**src/rtl/menu_select_fsm_if.sv**
```systemverilog
// menu_select_fsm_if: button inputs and menu status outputs of the song-select menu.
// Ports (signals, named from the FSM's point of view):
//   i_up, i_down, i_enter, i_back, i_done : level button / game-status inputs
//   o_menu_state : 00 MENU, 01 LAUNCH, 10 IN_GAME
//   o_cursor     : highlighted song index
//   o_song       : song latched at selection
//   o_start_pulse: one-cycle game-reset strobe
//   o_in_game    : high while in IN_GAME
interface menu_select_fsm_if #(
    parameter int SONG_W = 2
);
    logic              i_up;
    logic              i_down;
    logic              i_enter;
    logic              i_back;
    logic              i_done;
    logic [1:0]        o_menu_state;
    logic [SONG_W-1:0] o_cursor;
    logic [SONG_W-1:0] o_song;
    logic              o_start_pulse;
    logic              o_in_game;
    modport master (
        output i_up, i_down, i_enter, i_back, i_done,
        input  o_menu_state, o_cursor, o_song, o_start_pulse, o_in_game
    );
    modport slave (
        input  i_up, i_down, i_enter, i_back, i_done,
        output o_menu_state, o_cursor, o_song, o_start_pulse, o_in_game
    );
endinterface

```
**src/rtl/menu_select_fsm.sv**
```systemverilog
// menu_select_fsm: song-select menu with cursor, launch strobe and in-game tracking.
// Ports:
//   clk       : sole clock, rising edge
//   i_reset_n : synchronous active-low reset
//   bus       : menu_select_fsm_if.slave (buttons in, state/cursor/song/strobe out)
module menu_select_fsm #(
    parameter int NUM_SONGS    = 3,
    parameter int SONG_W       = 2,
    parameter int WRAP         = 0,
    parameter int REPEAT_TICKS = 0
) (
    input logic              clk,
    input logic              i_reset_n,
    menu_select_fsm_if.slave bus
);
    localparam int CW = (REPEAT_TICKS > 0) ? $clog2(REPEAT_TICKS + 1) : 1;
    localparam bit REP_EN = (REPEAT_TICKS > 0);
    localparam logic [SONG_W-1:0] LAST = SONG_W'(NUM_SONGS - 1);

    typedef enum logic [1:0] {
        MENU    = 2'b00,
        LAUNCH  = 2'b01,
        IN_GAME = 2'b10
    } state_t;

    state_t            r_state, w_state_nxt;
    logic [SONG_W-1:0] r_cursor, w_cursor_nxt;
    logic [SONG_W-1:0] r_song, w_song_nxt;
    logic [CW-1:0]     r_cnt, w_cnt_nxt, w_cnt_inc;
    logic              r_arm, w_arm_nxt;
    logic              r_up_q, r_down_q, r_enter_q;
    logic              w_up_press, w_dn_press, w_enter_press;
    logic              w_one, w_press_one, w_rep, w_fire;

    assign w_up_press    = bus.i_up & ~r_up_q;
    assign w_dn_press    = bus.i_down & ~r_down_q;
    assign w_enter_press = bus.i_enter & ~r_enter_q;
    assign w_one         = bus.i_up ^ bus.i_down;
    // a fresh press of the only button held; simultaneous up/down never steps
    assign w_press_one   = (w_up_press & ~bus.i_down) | (w_dn_press & ~bus.i_up);
    assign w_cnt_inc     = r_cnt + CW'(1);
    // auto-repeat only continues a hold that began with a real press (r_arm),
    // so buttons carried through reset or a game return never repeat
    assign w_rep         = REP_EN && r_arm && w_one && !w_press_one && (w_cnt_inc == CW'(REPEAT_TICKS));
    assign w_fire        = w_press_one | w_rep;

    always_comb begin
        w_state_nxt  = r_state;
        w_cursor_nxt = r_cursor;
        w_song_nxt   = r_song;
        w_cnt_nxt    = '0;
        w_arm_nxt    = 1'b0;
        case (r_state)
            MENU: begin
                if (w_enter_press) begin
                    w_state_nxt = LAUNCH;
                    w_song_nxt  = r_cursor;
                end else begin
                    if (w_fire && bus.i_up)
                        w_cursor_nxt = (r_cursor == '0) ? ((WRAP != 0) ? LAST : '0) : r_cursor - SONG_W'(1);
                    if (w_fire && bus.i_down)
                        w_cursor_nxt = (r_cursor == LAST) ? ((WRAP != 0) ? '0 : LAST) : r_cursor + SONG_W'(1);
                    if (REP_EN && w_one && (w_press_one || r_arm)) begin
                        w_arm_nxt = 1'b1;
                        w_cnt_nxt = w_fire ? '0 : w_cnt_inc;
                    end
                end
            end
            LAUNCH:  w_state_nxt = IN_GAME;
            IN_GAME: w_state_nxt = (bus.i_done || bus.i_back) ? MENU : IN_GAME;
            default: w_state_nxt = MENU;
        endcase
    end

    always_ff @(posedge clk) begin
        if (!i_reset_n) begin
            r_state   <= MENU;
            r_cursor  <= '0;
            r_song    <= '0;
            r_cnt     <= '0;
            r_arm     <= 1'b0;
            r_up_q    <= 1'b1;
            r_down_q  <= 1'b1;
            r_enter_q <= 1'b1;
        end else begin
            r_state   <= w_state_nxt;
            r_cursor  <= w_cursor_nxt;
            r_song    <= w_song_nxt;
            r_cnt     <= w_cnt_nxt;
            r_arm     <= w_arm_nxt;
            r_up_q    <= bus.i_up;
            r_down_q  <= bus.i_down;
            r_enter_q <= bus.i_enter;
        end
    end

    assign bus.o_menu_state  = r_state;
    assign bus.o_cursor      = r_cursor;
    assign bus.o_song        = r_song;
    assign bus.o_start_pulse = (r_state == LAUNCH);
    assign bus.o_in_game     = (r_state == IN_GAME);
endmodule
```
**src/flat_wrapper.sv**
```systemverilog
// flat-port wrapper written by rule: the top's interface ports become plain ports
module menu_select_fsm_flat 
#(
    parameter int NUM_SONGS    = 3,
    parameter int SONG_W       = 2,
    parameter int WRAP         = 0,
    parameter int REPEAT_TICKS = 0
)
  (clk, i_reset_n, bus_i_up, bus_i_down, bus_i_enter, bus_i_back, bus_i_done, bus_o_menu_state, bus_o_cursor, bus_o_song, bus_o_start_pulse, bus_o_in_game);
  menu_select_fsm_if #(.SONG_W(SONG_W)) bus_i ();
  input logic clk;
  input logic i_reset_n;
  input wire logic [$bits(bus_i.i_up)-1:0] bus_i_up;
  input wire logic [$bits(bus_i.i_down)-1:0] bus_i_down;
  input wire logic [$bits(bus_i.i_enter)-1:0] bus_i_enter;
  input wire logic [$bits(bus_i.i_back)-1:0] bus_i_back;
  input wire logic [$bits(bus_i.i_done)-1:0] bus_i_done;
  output wire logic [$bits(bus_i.o_menu_state)-1:0] bus_o_menu_state;
  output wire logic [$bits(bus_i.o_cursor)-1:0] bus_o_cursor;
  output wire logic [$bits(bus_i.o_song)-1:0] bus_o_song;
  output wire logic [$bits(bus_i.o_start_pulse)-1:0] bus_o_start_pulse;
  output wire logic [$bits(bus_i.o_in_game)-1:0] bus_o_in_game;
  assign bus_i.i_up = bus_i_up;
  assign bus_i.i_down = bus_i_down;
  assign bus_i.i_enter = bus_i_enter;
  assign bus_i.i_back = bus_i_back;
  assign bus_i.i_done = bus_i_done;
  assign bus_o_menu_state = bus_i.o_menu_state;
  assign bus_o_cursor = bus_i.o_cursor;
  assign bus_o_song = bus_i.o_song;
  assign bus_o_start_pulse = bus_i.o_start_pulse;
  assign bus_o_in_game = bus_i.o_in_game;
  menu_select_fsm #(.NUM_SONGS(NUM_SONGS), .SONG_W(SONG_W), .WRAP(WRAP), .REPEAT_TICKS(REPEAT_TICKS)) u_core (.clk(clk), .i_reset_n(i_reset_n), .bus(bus_i));
endmodule
```
**config.mk**
```make
export PLATFORM = ihp-sg13g2
export DESIGN_NAME = menu_select_fsm_flat
export DESIGN_NICKNAME = d
export VERILOG_FILES = /design/src/rtl/menu_select_fsm_if.sv /design/src/rtl/menu_select_fsm.sv /design/src/flat_wrapper.sv
export SDC_FILE = /design/constraint.sdc
export NUM_CORES = 1
export LEC_CHECK = 0
export BUFFER_PORTS_ARGS = -buffer_cell sg13g2_buf_4
export CORE_AREA = 20 20 83 86
export CTS_BUF_LIST = sg13g2_buf_2
export DETAILED_ROUTE_END_ITERATION = 16
export DIE_AREA = 0 0 103 106
export SETUP_SLACK_MARGIN = 0.5
export SLEW_MARGIN = 20
export SYNTH_ARGS = -nofsm -noshare
export SYNTH_HDL_FRONTEND = slang
export SYNTH_SLANG_ARGS = --single-unit
```
**constraint.sdc**
```tcl
create_clock -name clk -period 1.3 [get_ports clk]
set_input_delay 0.195 -clock clk [delete_from_list [all_inputs] [get_ports clk]]
set_output_delay 0.195 -clock clk [all_outputs]
set_load 0.005 [all_outputs]
```
-- Word-level counts from Yosys, hierarchy flattened
Cells that the tools add are included.
- register bits: 9
- bits of input ports: 7
- output and inout port bits: 8
- word-level logic and storage cells: 39
- add/sub/neg operators: 2
- equal/unequal tests: 4
- muxes and demuxes: 7
- bitwise operators: 12
- reduce and logical (&&, ||, !) cells: 8
- operators by type and width (kind ; number):
    $mux W2 ; 6
    $not A1 Y1 ; 6
    $pmux W2 S3 ; 1
    $and A1 B1 Y1 ; 5
    $eq A2 B2 Y1 const B ; 2
    $logic_not A2 Y1 ; 2
    $reduce_and A3 Y1 ; 1
    $add A2 B1 Y2 const B ; 1
    $eq A2 B1 Y1 const B ; 1
    $logic_and A1 B1 Y1 ; 2
    $ne A2 B1 Y1 const B ; 1
    $reduce_and A2 Y1 ; 1
    $reduce_bool A2 Y1 ; 1
    $sub A2 B1 Y2 const B ; 1
    $logic_or A1 B1 Y1 ; 1
    $or A1 B1 Y1 ; 1

-- Longest topological paths before layout
Gate-level depths: netlist (run 1).
- word-level depth: 7
- gate-level depth with buffers: 4
- depth with buffers taken out: 4

-- Worst setup path after synthesis (run 1)
OpenSTA, ideal clock, no wires.
- path kind: input -> register
- start point: input bus_i_up
- end point: register u_core.r_cursor[0], in the netlist u_core.bus.o_cursor[0]
- setup time: 138 ps
- data arrival time: 596 ps
- required time: 1162 ps
- setup slack: 566 ps
- stages on the path: 3
- buffers on the path: 0
- cell sequence: nand3b_1 -> mux2_1 -> a221oi_1
- word-level cells in the longest chain between the ends: 6
- elaborated cells between the ends (all ways): 10
- those cells by class: mux (1); bitwise (5); reduce/logical (4)
- ends and longest elaborated chain (what ; line ; text):
    start, declared ; flat_wrapper.sv:13 ; input wire logic [$bits(bus_i.i_up)-1:0] bus_i_up;
    $and A1 B1 Y1 / $not A1 Y1 (equally long branches) ; menu_select_fsm.sv:35, menu_select_fsm.sv:40 ;
    $and A1 B1 Y1 ; menu_select_fsm.sv:40 ; assign w_press_one = (w_up_press & ~bus.i_down) | (w_dn_press & ~bus.i_up);
    $or A1 B1 Y1 ; menu_select_fsm.sv:40 ;
    $logic_and A1 B1 Y1 (on tied branches) ; menu_select_fsm.sv:61, menu_select_fsm.sv:59 ;
    $reduce_bool A2 Y1 (no source line) ; -- ;
    $reduce_and A3 Y1 (no source line) ; -- ;
    end signal, assigned ; menu_select_fsm.sv:87 ; r_cursor <= w_cursor_nxt;
    end, declared ; menu_select_fsm.sv:27 ; logic [SONG_W-1:0] r_cursor, w_cursor_nxt;
Parallel ways exist; a longest one is shown, timed or not.
A chain may end at the register's enable or synchronous reset.

-- Worst setup path after layout (run 1)
- start point: register u_core.r_state[1], in the netlist u_core.bus.o_menu_state[1]
- end point: output bus_o_in_game
- word-level cells in the longest chain between the ends: 1
- ends and longest elaborated chain (what ; line ; text):
    start, declared ; menu_select_fsm.sv:26 ; state_t r_state, w_state_nxt;
    start signal, assigned ; menu_select_fsm.sv:86 ; r_state <= w_state_nxt;
    $eq A2 B2 Y1 ; menu_select_fsm.sv:101 ; assign bus.o_in_game = (r_state == IN_GAME);
    end, declared ; flat_wrapper.sv:22 ; output wire logic [$bits(bus_i.o_in_game)-1:0] bus_o_in_game;
No other way between the ends.

==> flow_summary.json, run 1 <==
{
  "status": "complete, no violations",
  "synthDistinctLibCells": 22,
  "wl_per_cell_um": 21.7,
  "rsz0062_at_grt": "true",
  "p_per_area_nw_per_um2": 455,
  "finalHoldViolCount": 0,
  "fmax_mhz": 1250,
  "grt_overflow": 0,
  "area_growth_pct": 40.8,
  "setup_viol": 0,
  "critPathArrivalTime_ns": 0.60,
  "crit_type": "flip-flop to output port",
  "seqCellArea_sq_um": 445,
  "drive_gt1_share_pct": 34.2,
  "grt_pass1_wl_mm": 2.48,
  "finClkSkew_ns": 0.00378,
  "insertion_delay_ns": 0.16,
  "routed_wl_mm": 1.65,
  "fanout_violations": 0,
  "globalplace.congestion": 0.530,
  "place_ws_ns": 0.435,
  "grt_max_degree": 8,
  "clock_path_buffers": 2,
  "drcViolationCount": 0,
  "drt_iter0_drc": 16,
  "tritoncts": "built",
  "drv_cap": 0,
  "stdcell_area_sq_um": 1160,
  "fin_setup_tns_ns": 0,
  "nFillCells": 261,
  "grt_pass1_vias": 383,
  "end_kind": "output port",
  "cts_buffers": 3,
  "num_io_pins": 15,
  "p_leak_nw": 169,
  "avgSynthCellArea_sq_um": 17.5,
  "tightest_slew_ns": 0.144,
  "ys_seq_area_share_pct": 53.6,
  "fin_nets": 84,
  "antenna_left": 0,
  "worst_setup_path_start_kind": "flip-flop",
  "clkTransAtPathRegs_ns": 0.06,
  "htree_levels": 1,
  "antenna_found_initial": 0,
  "root_buffer": "buf_2",
  "setup_ws_ns": 0.503,
  "die_w_um": 103,
  "grt_use_total_pct": 2.23,
  "multi_input_comb_area_sq_um": 356,
  "antennaDiodeCount": 0,
  "taps": 0,
  "die_y_um": 106,
  "routed_via_density": 4.96,
  "fin_crit_sh_pct": 61.3,
  "dr.pass1.iters": 4,
  "hpwlAfterDp_mm": 1.32,
  "slew_violations": 0,
  "start_util_pct": 21.8,
  "finalCriticalPeriod_ns": 0.797,
  "port_buffers": 14,
  "crit_fanout": 4,
  "synth-seq-cells": 9,
  "maxSlewHeadroom_pct": 94.3,
  "dpl_cell_area_sq_um": 1080,
  "yosysWarnings": 1,
  "core_area_sq_um": 3770,
  "synthCells": 47,
  "cts_sinks": 9,
  "rows": 16,
  "dieArea_sq_um": 10900,
  "vias": 377,
  "syn_area_sq_um": 822,
  "cp.required_ns": 1.11,
  "min_path_type": "primary input to flip-flop",
  "ir_worst_vdd_mv": 3.71
}
cell type report:
| type | instances | area share [%] |
|---|---|---|
| inverter | 3 | 1.57 |
| sequential | 9 | 38.4 |
| tie | 9 | 5.64 |
| multi-input combinational | 33 | 30.7 |
| clock inverter | 1 | 0.470 |
| timing repair buffer | 18 | 20.8 |
| clock buffer | 3 | 2.35 |
layout by cell type (no fill, tap or decap), types with 2 or more instances in the layout:
cell | netlist | routed
a21oi_1 | 2 | 2
and2_1 | 3 | 3
buf_1 | 1 | 4
buf_2 | 0 | 3
buf_4 | 0 | 13
dfrbpq_1 | 9 | 7
dfrbpq_2 | 0 | 2
inv_1 | 2 | 3
mux2_1 | 3 | 3
nand2_1 | 2 | 2
nand2b_1 | 5 | 5
nand3b_1 | 2 | 2
nor2_1 | 3 | 3
nor2b_2 | 1 | 3
o21ai_1 | 2 | 2
tiehi | 1 | 9
state kept, by name, summed over array words and instances, names as in the netlist:
name,count
u_core.bus.o_cursor,2
u_core.r_enter_q,1
u_core.bus.o_song,2
u_core.r_up_q,1
u_core.r_down_q,1
u_core.bus.o_menu_state,2
kinds of logic after synthesis:
kind of cell           Yosys count  share of synthesized area, %
AO/OA/AOI/OAI                    5                          6.18
buffers and inverters            4                          3.09
flip-flops                       9                          53.6
multiplexers                     3                          6.62
other                            1                         0.883
AND/OR/NAND/NOR                 25                          29.6
power breakdown:
part / switching (mW) / total [mW] / internal (mW)
combinational: 0.0178 / 0.0418 / 0.0240
sequential: 0.00321 / 0.377 / 0.374
clock: 0.0595 / 0.108 / 0.0481
worst max-delay path, stage by stage (launching register included):
cell and delay [ns]:
dfrbpq_2 0.22, nor2b_2 0.12, buf_4 0.10
synth_stat cells (all sizes together):
cell / number / area share [%]
nor2b: 4 / 4.9
nand4: 1 / 1.3
dfrbpq: 9 / 54
o21ai: 2 / 2.2
inv: 3 / 2.2
nand3b: 2 / 3.1
or3: 1 / 1.8
mux2: 3 / 6.6
and2: 3 / 3.3
a221oi: 1 / 1.8
buf: 1 / 0.88
nand2: 3 / 3.1
a21oi: 2 / 2.2
nand2b: 5 / 5.5
tiehi: 1 / 0.88
nand3: 1 / 1.1
nor2: 4 / 4.0
and3: 1 / 1.5
timing repair:
action	CTS	global route
hold endpoints to repair	0	0
gates resized for setup	4	1
endpoints found under the setup margin	2	5
pin swaps	0	2
hold buffers	0	0
setup buffers	0	3
routing by layer:
| metal | share of wire, % | wire (um) | up-vias | track usage (%) |
|---|---|---|---|---|
| Metal1 | - | - | 211 | - |
| Metal2 | 49 | 816 | 164 | 5.33 |
| Metal3 | 50 | 831 | 2 | 3.79 |
| Metal4 | 0.18 | 3 | 0 | 0 |
| Metal5 | 0 | 0 | - | 0 |
stage by stage:
| stage | total power, mW | std cells | hold WS, ns | utilization [%] |
|---|---|---|---|---|
| CTS | 0.530 | 73 | 0.193 | 29.9 |
| detailed placement | 0.421 | 69 | 0.328 | 28.7 |
| global route | 0.548 | 76 | 0.194 | 30.7 |
| finish | 0.527 | 76 | 0.199 | 30.7 |
| floorplan | 0.402 | 55 | 0.292 | - |
| global placement | 0.420 | 69 | 0.322 | 28.7 |
final timing paths:
| path | from | endpoint | slack, ns | cells past startpoint |
|---|---|---|---|---|
| min | bus_i_enter | u_core.r_enter_q | 0.20 | 2 |
| max | u_core.bus.o_menu_state[1] | bus_o_in_game | 0.50 | 2 |
| max reg2reg | u_core.bus.o_menu_state[1] | u_core.bus.o_cursor[1] | 0.52 | 4 |
| min reg2reg | u_core.r_enter_q | u_core.bus.o_menu_state[0] | 0.34 | 2 |
(Power assumes the default switching activity.)
==> run 2: changes to the inputs <==
==> constraint.sdc (replaced) <==
create_clock -name clk -period 0.8 [get_ports clk]
set_input_delay 0.12 -clock clk [delete_from_list [all_inputs] [get_ports clk]]
set_output_delay 0.12 -clock clk [all_outputs]
set_load 0.005 [all_outputs]
==> flow_summary.json, run 2 (same netlist as run 1, synthesis figures left out) <==
{
  "status": "complete, no violations",
  "p_leak_nw": 161,
  "crit_type": "flip-flop to flip-flop",
  "fmax_mhz": 1270,
  "maxSlewHeadroom_pct": 94.5,
  "min_path_type": "primary input to flip-flop",
  "fanout_violations": 0,
  "htree_levels": 1,
  "slew_violations": 0,
  "start_util_pct": 21.8,
  "placedCellCount": 70,
  "hpwlAfterDp_mm": 1.19,
  "grt_use_total_pct": 2.23,
  "critPathArrivalTime_ns": 0.83,
  "vias": 393,
  "rows": 16,
  "seqCellArea_sq_um": 452,
  "globalplace.congestion": 0.470,
  "fin_crit_sh_pct": 98.6,
  "holdPathStages": 2,
  "grt_pass1_wl_mm": 2.52,
  "cts_buffers": 3,
  "setup_viol": 0,
  "die_y_um": 106,
  "drive_gt1_share_pct": 40.2,
  "cts.hold.buffers_added": 0,
  "grt_pass1_vias": 387,
  "finalCriticalPeriod_ns": 0.789,
  "p_seq_share_pct": 70.2,
  "drcViolationCount": 0,
  "clock_path_buffers": 2,
  "fin_nets": 95,
  "holdWs_ns": 0.116,
  "port_buffers": 14,
  "routed_wl_mm": 1.56,
  "die_w_um": 103,
  "combPwrFrac_pct": 9.7,
  "cts_sinks": 9,
  "p_sw_mw": 0.134,
  "grt_overflow": 0,
  "clkPwrFrac_pct": 20.1,
  "p_per_area_nw_per_um2": 648,
  "dr.pass1.iters": 4,
  "root_buffer": "buf_2",
  "worst_setup_path_start_kind": "flip-flop",
  "core_area_sq_um": 3770,
  "p_int_mw": 0.739,
  "finClkSkew_ns": 0.00401,
  "tightest_slew_ns": 0.139,
  "drv_cap": 0,
  "rsz0062_at_grt": "true",
  "routed_via_density": 4.52,
  "wl_per_cell_um": 17.9,
  "antennaDiodeCount": 0,
  "area_growth_pct": 63.8,
  "taps": 0,
  "swShare_pct": 15.4,
  "dieArea_sq_um": 10900,
  "tritoncts": "built",
  "clkTransAtPathRegs_ns": 0.06,
  "nFillCells": 250,
  "end_kind": "flip-flop",
  "drt_iter0_drc": 6,
  "insertion_delay_ns": 0.16,
  "antenna_found_initial": 0,
  "grt_max_degree": 9,
  "place_ws_ns": 0.0307,
  "p_total_mw": 0.873,
  "stdcell_count": 87,
  "layout_common_cells": "buf_1 (11), buf_8 (9), tiehi (9), buf_4 (8), dfrbpq_2 (6)",
  "cp.required_ns": 0.84,
  "multi_input_comb_area_sq_um": 361,
  "final_common_cell": "buf_1",
  "ir_worst_vdd_mv": 1.58,
  "antenna_left": 0,
  "crit_fanout": 4,
  "reg2reg_depth": 5,
  "setup_ws_ns": 0.0111,
  "num_io_pins": 15,
  "finalHoldViolCount": 0
}
run 2: power groups by stage:
stage / logic [mW] / registers (mW) / clock network (mW)
after floorplan: 0.0421 / 0.622 / 0
after global placement: 0.0645 / 0.622 / 0
after detailed placement: 0.0655 / 0.622 / 0
after CTS: 0.0775 / 0.612 / 0.182
after global routing: 0.0926 / 0.612 / 0.198
final: 0.0844 / 0.613 / 0.176
run 2: metrics by stage:
stage	TNS [ns]	cell area [sq um]	utilization (%)
floorplan	0	933	-
global placement	0	1110	29.3
detailed placement	0	1110	29.3
CTS	0	1260	33.3
global route	-0.145	1350	35.7
finish	0	1350	35.7
run 2: area by class of cell:
class	count	share of cell area, %
sequential	9	33.6
clock inverter	1	0.404
multi-input combinational	33	26.8
tie	9	4.85
inverter	3	1.35
timing repair buffer	29	31.0
clock buffer	3	2.02
run 2: timing repair:
action,4_1_cts,5_1_grt
setup buffers,10,3
pin swaps,1,2
setup endpoints to repair,15,14
gates cloned,0,0
gates resized for setup,6,10
run 2: critical path, stage by stage (launching register included):
cell	delay, ns
dfrbpq_1	0.18
inv_2	0.03
nand3b_1	0.14
buf_1	0.10
or3_2	0.17
nand3_1	0.05
run 2: final timing paths:
check                         from                          to  slack [ns]
setup / recovery   u_core.r_down_q      u_core.bus.o_cursor[1]        0.01
hold / removal           i_reset_n               u_core.r_up_q        0.12
setup reg to reg   u_core.r_down_q      u_core.bus.o_cursor[1]        0.01
hold reg to reg   u_core.r_enter_q  u_core.bus.o_menu_state[0]        0.34
run 2: per-layer routing:
metal	wire length [um]	GRT usage (%)	share of wire, %	vias up
Metal5	0	0	0	-
Metal4	9	0	0.58	0
Metal3	596	3.06	38	2
Metal2	951	6.39	61	159
Metal1	-	-	-	232
